File: src/rtl/serial_bit_streamer_if.sv
// Word-load handshake between a producer and the serial bit streamer.
// The producer holds load_valid/load_data; the streamer answers with load_ready.
interface serial_bit_streamer_if #(
  parameter int WIDTH = 8
);
  logic [WIDTH-1:0] load_data;
  logic             load_valid;
  logic             load_ready;

  modport master (
    output load_data,
    output load_valid,
    input  load_ready
  );

  modport slave (
    input  load_data,
    input  load_valid,
    output load_ready
  );
endinterface

File: src/rtl/serial_bit_streamer.sv
// Parallel-to-serial converter: handshaked WIDTH-bit words out as one bit per clock,
// with a one-word holding buffer so consecutive words stream without gaps.
module serial_bit_streamer #(
  parameter int WIDTH      = 8,
  parameter bit MSB_FIRST  = 1'b1,
  parameter bit IDLE_LEVEL = 1'b0
) (
  input  logic                 clk,
  input  logic                 reset,
  serial_bit_streamer_if.slave load,
  output logic                 data_out,
  output logic                 bit_valid,
  output logic                 last_bit
);

  localparam int               CNT_W    = $clog2(WIDTH);
  localparam logic [CNT_W-1:0] CNT_LAST = CNT_W'(WIDTH - 1);

  typedef enum logic {IDLE, SHIFT} state_t;

  state_t           state, state_nx;
  logic [WIDTH-1:0] shift_reg, shift_reg_nx;
  logic [WIDTH-1:0] hold_reg, hold_reg_nx;
  logic             hold_full, hold_full_nx;
  logic [CNT_W-1:0] cnt, cnt_nx;
  logic             xfer;

  function automatic logic [WIDTH-1:0] advance(input logic [WIDTH-1:0] sr);
    if (MSB_FIRST) advance = {sr[WIDTH-2:0], 1'b0};
    else           advance = {1'b0, sr[WIDTH-1:1]};
  endfunction

  function automatic logic head_bit(input logic [WIDTH-1:0] sr);
    head_bit = MSB_FIRST ? sr[WIDTH-1] : sr[0];
  endfunction

  assign load.load_ready = !hold_full;
  assign xfer            = load.load_valid && !hold_full;

  always_comb begin
    state_nx     = state;
    shift_reg_nx = shift_reg;
    hold_reg_nx  = hold_reg;
    hold_full_nx = hold_full;
    cnt_nx       = cnt;
    unique case (state)
      IDLE: begin
        if (xfer) begin
          shift_reg_nx = load.load_data;
          cnt_nx       = '0;
          state_nx     = SHIFT;
        end
      end
      SHIFT: begin
        if (cnt != CNT_LAST) begin
          shift_reg_nx = advance(shift_reg);
          cnt_nx       = cnt + 1'b1;
          if (xfer) begin
            hold_reg_nx  = load.load_data;
            hold_full_nx = 1'b1;
          end
        end else if (hold_full) begin
          // Held word takes over at the word boundary; no transfer is possible here.
          shift_reg_nx = hold_reg;
          hold_full_nx = 1'b0;
          cnt_nx       = '0;
        end else if (xfer) begin
          shift_reg_nx = load.load_data;
          cnt_nx       = '0;
        end else begin
          state_nx = IDLE;
        end
      end
      default: state_nx = IDLE;
    endcase
  end

  // Control state: cleared by reset.
  always_ff @(posedge clk or posedge reset) begin
    if (reset) begin
      state     <= IDLE;
      hold_full <= 1'b0;
      cnt       <= '0;
    end else begin
      state     <= state_nx;
      hold_full <= hold_full_nx;
      cnt       <= cnt_nx;
    end
  end

  // Word data: only meaningful while the control state marks it live.
  always_ff @(posedge clk) begin
    shift_reg <= shift_reg_nx;
    hold_reg  <= hold_reg_nx;
  end

  assign bit_valid = (state == SHIFT);
  assign data_out  = (state == SHIFT) ? head_bit(shift_reg) : IDLE_LEVEL;
  assign last_bit  = (state == SHIFT) && (cnt == CNT_LAST);

endmodule

File: src/flat_wrapper.sv
// flat-port wrapper written by rule: the top's interface ports become plain ports
module serial_bit_streamer_flat 
#(
  parameter int WIDTH      = 8,
  parameter bit MSB_FIRST  = 1'b1,
  parameter bit IDLE_LEVEL = 1'b0
)
  (clk, reset, data_out, bit_valid, last_bit, load_load_data, load_load_valid, load_load_ready);
  serial_bit_streamer_if #(.WIDTH(WIDTH)) load_i ();
  input  logic clk;
  input  logic reset;
  output logic data_out;
  output logic bit_valid;
  output logic last_bit;
  input wire logic [$bits(load_i.load_data)-1:0] load_load_data;
  input wire logic [$bits(load_i.load_valid)-1:0] load_load_valid;
  output wire logic [$bits(load_i.load_ready)-1:0] load_load_ready;
  assign load_i.load_data = load_load_data;
  assign load_i.load_valid = load_load_valid;
  assign load_load_ready = load_i.load_ready;
  serial_bit_streamer #(.WIDTH(WIDTH), .MSB_FIRST(MSB_FIRST), .IDLE_LEVEL(IDLE_LEVEL)) u_core (.clk(clk), .reset(reset), .load(load_i), .data_out(data_out), .bit_valid(bit_valid), .last_bit(last_bit));
endmodule
File: config.mk
export PLATFORM = asap7
export DESIGN_NAME = serial_bit_streamer_flat
export DESIGN_NICKNAME = d
export VERILOG_FILES = /design/src/rtl/serial_bit_streamer_if.sv /design/src/rtl/serial_bit_streamer.sv /design/src/flat_wrapper.sv
export SDC_FILE = /design/constraint.sdc
export NUM_CORES = 1
export LEC_CHECK = 0
export BUFFER_PORTS_ARGS = -buffer_cell BUFx4_ASAP7_75t_R
export CAP_MARGIN = 20
export CORE_ASPECT_RATIO = 1.5
export CORE_MARGIN = 2.5
export CORE_UTILIZATION = 40
export CORNER = BC
export DETAILED_ROUTE_END_ITERATION = 7
export PLACE_DENSITY = 0.62
export SYNTH_ARGS = -nofsm -noshare
export SYNTH_HDL_FRONTEND = slang
export SYNTH_SLANG_ARGS = --single-unit
File: constraint.sdc
# times in ps, capacitances in fF
create_clock -name clk -period 220 [get_ports clk]
set_input_delay 44 -clock clk [delete_from_list [all_inputs] [get_ports clk]]
set_output_delay 44 -clock clk [all_outputs]
set_load 5 [all_outputs]
# Yosys cells after proc, flatten, opt, wreduce, memory -nomap -nowiden
# Cells that the tools add are included.
[word_totals]
ff_bits = 21
inputBits = 11
output_inout_bits = 4
[classes]
addsub = 1
eq_ne = 3
n_mux = 15
bitwise_logic = 1
reduce_logical = 5
[op_table]
columns = ["cell", "count"]
rows = [
  ["$mux 8", 3],
  ["$pmux 8 s2", 1],
  ["$mux 3", 3],
  ["$mux 1", 6],
  ["$pmux 3 s2", 1],
  ["$add 3x1->3 const B", 1],
  ["$eq 3x3->1 const B", 1],
  ["$ne 3x3->1 const B", 1],
  ["$reduce_and 3->1", 1],
  ["$logic_and 1x1->1", 2],
  ["$ne 2x1->1 const B", 1],
  ["$pmux 1 s2", 1],
  ["$reduce_and 2->1", 1],
  ["$logic_not 1->1", 1],
  ["$not 1->1", 1],
]

# Depth between registers and ports, before layout
# Gate-level depths: netlist of the first run.
[depth]
depth_word = 6
ltp_mapped = 6
depth_no_buf = 3

# Least setup slack after synthesis of the first run
# No wires, ideal clock.
[synth_path]
kind = "reg2reg"
from = "reg u_core.hold_full"
to = "reg u_core.hold_reg[1]"
setup_time_ps = 15.1
arrival_ps = 153.3
required_time_ps = 204.9
slack_ps = 51.6
path_stages_with_launch = 6
n_path_buf = 2
cell_sequence = "DFFASRHQNx1 BUFx2 INVx1 OR4x1 BUFx3 AOI21x1"
[synth_between]
elab_chain_cells = 3
[synth_rtl]
columns = ["element", "line", "source"]
rows = [
  ["start, declared", "serial_bit_streamer.sv:24", "logic hold_full, hold_full_nx;"],
  ["start signal, assigned", "serial_bit_streamer.sv:86", "hold_full <= hold_full_nx;"],
  ["$logic_not 1->1", "serial_bit_streamer.sv:38", "assign xfer = load.load_valid && !hold_full;"],
  ["$logic_and 1x1->1", "serial_bit_streamer.sv:38", ""],
  ["$reduce_and 3->1 (no line)", "-", ""],
  ["end signal, assigned", "serial_bit_streamer.sv:94", "hold_reg <= hold_reg_nx;"],
  ["end, declared", "serial_bit_streamer.sv:23", "logic [WIDTH-1:0] hold_reg, hold_reg_nx;"],
]
# No other way between the ends.
# A chain may end at the register's enable or synchronous reset.

# Final worst setup path of the first run
[layout_path]
from = "reg u_core.cnt[0]"
to = "out last_bit"
[layout_between]
elab_chain_cells = 2
[layout_rtl]
columns = ["element", "line", "source"]
rows = [
  ["start, declared", "serial_bit_streamer.sv:25", "logic [CNT_W-1:0] cnt, cnt_nx;"],
  ["start signal, assigned", "serial_bit_streamer.sv:87", "cnt <= cnt_nx;"],
  ["$eq 3x3->1", "serial_bit_streamer.sv:99", "assign last_bit = (state == SHIFT) && (cnt == CNT_LAST);"],
  ["$logic_and 1x1->1", "serial_bit_streamer.sv:99", ""],
  ["end, declared", "flat_wrapper.sv:14", "output logic last_bit;"],
]
# No other way between the ends.

==> flow_metrics.tcl, run 1 <==
set metrics [dict create \
    nets 148 \
    syn_inst 121 \
    fp.dieW_um 10.3 \
    overflow 0 \
    yosys.area.top_type "DFFHQNx1" \
    cts_resized 0 \
    worstPathCellList "NOR3x1 > AND2x2 > BUFx4" \
    wl_m2_um 133 \
    rows 28 \
    initial_core_util_pct 42.4 \
    setup_ws_ps 7.99 \
    post-route-cell-area_um2 19.7 \
    hold_violations 0 \
    gr-usage-all-layers_pct 3.12 \
    clock_skew_ps 2.94 \
    setup_viol 0 \
    ys_async_sr_fraction_pct 23.8 \
    path_delay_family "flip-flops" \
    cts_tree "done" \
    gp_congestion 0.470 \
    drive_above_1_share_pct 36.0 \
    postCtsSetupRepairBufs 0 \
    cts_buffer_depth 2 \
    avgSynthCellArea_um2 0.137 \
    wl_per_cell_um 1.77 \
    drt_iter0_drc 56 \
    vias 1182 \
    pre_cts_ws_ps 48.5 \
    ys_seq_area_share_pct 39.4 \
    cp_max_fo 7 \
    slew_violations 0 \
    m3_length_um 170 \
    numCtsBuffers 3 \
    ys.flop_type "DFFHQNx1" \
    worst-path-buf-inv 1 \
    outcome "complete, no violations" \
    synth_area_leaders "DFFHQNx1, DFFASRHQNx1, OA22x2, OA21x2, OAI22x1" \
    die_area_um2 132 \
    clkSinkCount 21 \
    setup_tns_ps 0 \
    io_buffers 14 \
    fill_cells 222 \
    netlist.area_leader.share_pct 28.0 \
    grt_max_degree 25 \
    ys_types 28 \
    ir_worst_vdd_uv 5090 \
    area_delta_synth_final_pct 18.1 \
    core_area_um2 39.2 \
    p_total_w 0.000241 \
    min_period_ps 212 \
    hold_class "in -> async" \
    crit_type "reg -> out" \
    post-dp-hpwl_um 250 \
    period_share_pct 96.4 \
    fp.dieH_um 12.9 \
    firstDrtPassIters 2 \
    viasPerCell 6.16 \
    worst_slew_pin_slew_ps 59.8 \
    multiInputGateArea_um2 8.22 \
    post-route-drc-count 0 \
    synth_seq_cells 21 \
    insertedDiodeCount 0 \
    routed_wl_um 339 \
    syn_area_um2 16.6 \
    wl_m4_um 19 \
    critPathLaunchType "flop" \
    endpoint_kind "output port" \
    layout_common_cells "DFFHQNx1, INVx1, BUFx4, OA21x2, AO21x1" \
    fmax_mhz 4720 \
    p_leak_nw 13.6 \
    clkLatencyLatePin_ps 35 \
    post_dp_cell_area_um2 19.2 \
    final_common_cell "DFFHQNx1" \
    cts_hold_buf 0 \
    max_slew_margin_pct 81.3 \
    powerDensity_mw_per_mm2 12200 \
    ys_warn_count 1 \
    cp.required_ps 176 \
    slowest_stage "DFFASRHQNx1" \
    ios 15 \
    grt_pass1_wl_um 547 \
    clockRootBuffer "BUFx2" \
    cp_slowest_stage_delay_ps 63 \
    clkSlewWorstSetupHoldPaths_ps 27 \
    regArea_um2 6.56 \
    htreeDepth 1 \
    rsz0062_at_grt "no" \
    ant_nets 0 \
    critPathArrivalTime_ps 168 \
    maxCapViolations 0 \
    grt_pass1_vias 1159 \
]
## synth_stat cells, types with 3 or more instances
cell type    instances
DFFASRHQNx1          5
BUFx2                8
AND5x1               8
NOR2x1               3
OAI22x1              7
OA21x2              11
AO21x1              11
AOI21x1              8
DFFHQNx1            16
INVx1               14
BUFx6f               3
OA22x2               8
## per-stage QoR
stage	std cells	util, %	hold WS [ps]
floorplan	125	-	35.2
global placement	188	49.0	36.2
detailed placement	188	49.0	36.3
CTS	192	50.1	13.2
global route	192	50.1	12.2
finish	192	50.1	13.4
## final cells by class
| cell class | count | share of cell area (%) |
|---|---|---|
| clock buffers | 4 | 2.30 |
| inverters | 14 | 3.12 |
| multi-input cells | 72 | 41.8 |
| flip-flops and latches | 21 | 33.4 |
| well taps | 56 | 8.31 |
| tie cells | 5 | 1.11 |
| repair buffers | 20 | 9.94 |
## path summary, 6_finish.rpt
| check | to | cells after the start | from | slack [ps] |
|---|---|---|---|---|
| worst max-delay path | last_bit | 3 | u_core.cnt[0] | 8 |
| worst min-delay path | u_core.cnt[0] | 2 | reset | 13 |
| worst max register to register | u_core.shift_reg[2] | 3 | u_core.cnt[0] | 40 |
| worst min register to register | u_core.hold_reg[4] | 1 | u_core.hold_reg[4] | 37 |
| max in group asynchronous | u_core.hold_full | 2 | reset | 194 |
| min in group clk | u_core.hold_reg[4] | 1 | u_core.hold_reg[4] | 37 |
## cell families (layout without fill, tap and decap cells)
family                 after synthesis  count (layout)  synth area share [%]
other                                1               5                 0.263
and+or+nand+nor                     21              21                  13.5
AOI/OAI and AO/OA                   51              51                  35.9
buffers and inverters               27              38                  10.9
DFF                                 21              21                  39.4
## power by group
part | leakage, nW | switching, W | total [W] | internal [W]
Combinational | 10.6 | 0.00000663 | 0.0000126 | 0.00000597
Sequential | 2.65 | 0 | 0.000133 | 0.000133
Clock | 0.359 | 0.0000455 | 0.0000948 | 0.0000493
Total | 13.6 | 0.0000521 | 0.000241 | 0.000188
## layer usage
| metal | global-route usage [%] | part of all wire [%] |
|---|---|---|
| M2 | 6.24 | 39 |
| M3 | 6.24 | 50 |
| M4 | 1.39 | 5.6 |
| M5 | 1.31 | 4.4 |
| M6 | 0 | 0 |
| M7 | 0 | 0 |
(Power assumes the default switching activity.)
==> inputs of run 2 (changes only) <==
- CTS_BUF_LIST: default -> BUFx8_ASAP7_75t_R
==> flow_metrics.tcl, run 2 (synthesized netlist as in run 1, its figures left out) <==
set metrics [dict create \
    outcome "complete, no violations" \
    die_area_um2 132 \
    critPathLaunchType "flop" \
    p_total_w 0.000258 \
    initial_core_util_pct 42.4 \
    hold_violations 0 \
    routed_wl_um 340 \
    period_share_pct 94.8 \
    dp.cells 188 \
    setup_tns_ps 0 \
    crit_type "reg -> out" \
    nets 148 \
    grt_max_degree 25 \
    utilization_pct 50.5 \
    ant_nets 0 \
    clkLatencyLatePin_ps 34 \
    post-dp-hpwl_um 250 \
    core_area_um2 39.2 \
    reg2regPathDepth 3 \
    vias 1211 \
    max_slew_margin_pct 81.5 \
    hold_class "in -> async" \
    powerDensity_mw_per_mm2 13000 \
    critPathArrivalTime_ps 164 \
    area_delta_synth_final_pct 18.9 \
    clockRootBuffer "BUFx8" \
    worstReg2RegStart "u_core.cnt[0]" \
    overflow 0 \
    regToRegEndpoint "u_core.shift_reg[2]" \
    drt_iter0_drc 53 \
    fp.dieH_um 12.9 \
    clock_skew_ps 1.21 \
    htreeDepth 1 \
    gp_congestion 0.470 \
    cts_hold_buf 0 \
    cp.required_ps 176 \
    worst_slew_pin_slew_ps 59.0 \
    grt_pass1_vias 1162 \
    firstDrtPassIters 2 \
    layout.cells.non_filler 192 \
    ir_worst_vdd_uv 6820 \
    cts_resized 0 \
    maxCapViolations 0 \
    min_period_ps 208 \
    setup_viol 0 \
    drive_above_1_share_pct 36.0 \
    cp_max_fo 7 \
    fmax_mhz 4800 \
    wl_per_cell_um 1.77 \
    numCtsBuffers 3 \
    cts_tree "done" \
    slew_violations 0 \
    postCtsSetupRepairBufs 0 \
    setup_ws_ps 11.5 \
    fp.dieW_um 10.3 \
    insertedDiodeCount 0 \
    clkSinkCount 21 \
    rsz0062_at_grt "no" \
    post-route-drc-count 0 \
    p_leak_nw 13.7 \
    ios 15 \
    clkSlewWorstSetupHoldPaths_ps 12 \
    pre_cts_ws_ps 48.5 \
    r2r_slack_ps 43 \
    viasPerCell 6.31 \
    gr-usage-all-layers_pct 3.14 \
    layout_common_cells "DFFHQNx1, INVx1, BUFx4, OA21x2, AO21x1" \
    rows 28 \
    cts_buffer_depth 2 \
    final_common_cell "DFFHQNx1" \
    io_buffers 14 \
    grt_pass1_wl_um 548 \
    endpoint_kind "output port" \
    crit_path_start "u_core.cnt[0]" \
]
==> run 2: worst max-delay path by stage <==
stage	endpoint	slack, ps	depth (start not counted)
4_1_cts	last_bit	13	3
3_5_place_dp	u_core.hold_reg[0]	48	4
5_1_grt	last_bit	7	3
6_report	last_bit	12	3
3_3_place_gp	u_core.shift_reg[1]	49	3
2_1_floorplan	u_core.hold_reg[1]	52	5
==> run 2: final cells by class <==
class	count	area (um^2)
clock buffer	3	0.525
clock inverter	1	0.0583
fill	224	19.4
inverter	14	0.612
multi-input combinational	72	8.22
sequential	21	6.56
tap	56	1.63
tie	5	0.219
timing repair buffer	20	1.95
==> run 2: critical path: stages, from the launching register on <==
cell and delay, ps:
DFFASRHQNx1 59, NOR3x1 26, AND2x2 22, BUFx4 22
==> run 2: per-layer routing <==
layer | vias up | routed length [um] | global-route usage, %
M6 | 0 | 0 | 0
M7 | - | 0 | 0
M1 | 466 | - | -
M4 | 13 | 23 | 1.48
M3 | 60 | 170 | 6.24
M2 | 672 | 129 | 6.24
M5 | 0 | 16 | 1.31
==> run 2: where the power goes <==
part / switching, W / internal (W)
Combinational: 0.00000665 / 0.00000597
Sequential: 0 / 0.000134
Clock: 0.0000473 / 0.0000634
Total: 0.0000540 / 0.000204
==> run 2: metrics by stage <==
stage / hold WS [ps] / instance area [um^2]
3_5_place_dp: 36.3 / 19.2
6_report: 17.9 / 19.8
4_1_cts: 18.2 / 19.8
2_1_floorplan: 35.2 / 16.8
5_1_grt: 18.7 / 19.8
3_3_place_gp: 36.2 / 19.2
==> inputs of run 3 (changes only) <==
- SLEW_MARGIN: default -> 20
- clock period: 220 -> 260 ps (I/O delays scaled with it)
==> flow_metrics.tcl, run 3 (synthesized netlist as in run 1, its figures left out) <==
set metrics [dict create \
    outcome "complete, no violations" \
    setup_viol 0 \
    clock_skew_ps 0.928 \
    fmax_mhz 4180 \
    worst_slew_pin_slew_ps 68.6 \
    layout.cells.non_filler 188 \
    wl_per_cell_um 1.76 \
    utilization_pct 49.6 \
    postCtsSetupRepairBufs 0 \
    vias 1148 \
    cts_buffer_depth 2 \
    crit_type "reg -> out" \
    die_area_um2 132 \
    hold_class "in -> async" \
    p_leak_nw 13.3 \
    fp.dieH_um 12.9 \
    clockRootBuffer "BUFx8" \
    cp.required_ps 208 \
    post-dp-hpwl_um 236 \
    m3_length_um 167 \
    clkSlewWorstSetupHoldPaths_ps 12 \
    grt_pass1_vias 1104 \
    grt_pass1_wl_um 537 \
    clkSinkCount 21 \
    clkLatencyLatePin_ps 34 \
    cp_max_fo 12 \
    final_common_cell "DFFHQNx1" \
    rows 28 \
    initial_core_util_pct 42.4 \
    firstDrtPassIters 3 \
    crit_path_start "u_core.cnt[0]" \
    insertedDiodeCount 0 \
    drive_above_1_share_pct 34.1 \
    nets 144 \
    setup_tns_ps 0 \
    wl_m4_um 34 \
    critPathLaunchType "flop" \
    layout_common_cells "DFFHQNx1, INVx1, BUFx4, OA21x2, AO21x1" \
    worstReg2RegStart "u_core.cnt[0]" \
    powerDensity_mw_per_mm2 11300 \
    cts_tree "done" \
    slew_violations 0 \
    hold_violations 0 \
    fp.dieW_um 10.3 \
    grt_max_degree 28 \
    rsz0062_at_grt "no" \
    wl_m2_um 114 \
    max_slew_margin_pct 78.5 \
    area_delta_synth_final_pct 16.8 \
    post-route-drc-count 0 \
    ir_worst_vdd_uv 4080 \
    gp_congestion 0.481 \
    critPathArrivalTime_ps 187 \
    core_area_um2 39.2 \
    htreeDepth 1 \
    gr-usage-all-layers_pct 3.06 \
    drt_iter0_drc 39 \
    overflow 0 \
    dp.cells 184 \
    io_buffers 14 \
    cts_hold_buf 0 \
    numCtsBuffers 3 \
    ant_nets 0 \
    endpoint_kind "output port" \
    viasPerCell 6.11 \
    maxCapViolations 0 \
    ios 15 \
    cts_resized 0 \
    period_share_pct 92.0 \
    min_period_ps 239 \
    routed_wl_um 330 \
]
-- run 3: stage by stage --
stage	total power, W	cell area [um^2]	worst slack (ps)	hold WS (ps)
after floorplan	0.000122	16.8	88.8	35.2
after global placement	0.000128	18.9	61.1	36.2
after detailed placement	0.000128	18.9	57.7	36.4
after CTS	0.000220	19.4	19.7	26.4
after global routing	0.000223	19.4	15.4	26.7
final	0.000219	19.4	20.8	26.0
-- run 3: path summary, 6_finish.rpt --
path                                      end  slack (ps)  cells after the start
min reg2reg                u_core.hold_reg[5]          37                      1
min                             u_core.cnt[2]          26                      2
max reg2reg                u_core.hold_reg[3]          72                      3
max in group asynchronous    u_core.hold_full         224                      2
max                                  last_bit          21                      3
min in group clk           u_core.hold_reg[5]          37                      1
-- run 3: critical path, stage by stage (launching register included) --
cell and delay, ps:
DFFASRHQNx1 59, NOR3x1 42, AND2x2 28, BUFx4 22
-- run 3: power breakdown --
group          switching, W  internal [W]
logic            0.00000554    0.00000505
clock network     0.0000409     0.0000537
registers                 0      0.000114
total             0.0000464      0.000172
-- run 3: layer usage --
layer | up-vias | GRT usage, % | share of wire, %
M1 | 458 | - | -
M2 | 614 | 5.99 | 35
M3 | 66 | 6.15 | 51
M4 | 10 | 1.48 | 10
M5 | 0 | 1.28 | 3.9
M6 | 0 | 0 | 0
M7 | - | 0 | 0
-- run 3: area by class of cell --
| class | instances | area (um^2) |
|---|---|---|
| Fill cell | 219 | 19.8 |
| Multi-Input combinational cell | 72 | 8.22 |
| Sequential cell | 21 | 6.56 |
| Tap cell | 56 | 1.63 |
| Timing Repair Buffer | 16 | 1.60 |
| Inverter | 14 | 0.612 |
| Clock buffer | 3 | 0.525 |
| Tie cell | 5 | 0.219 |
| Clock inverter | 1 | 0.0583 |
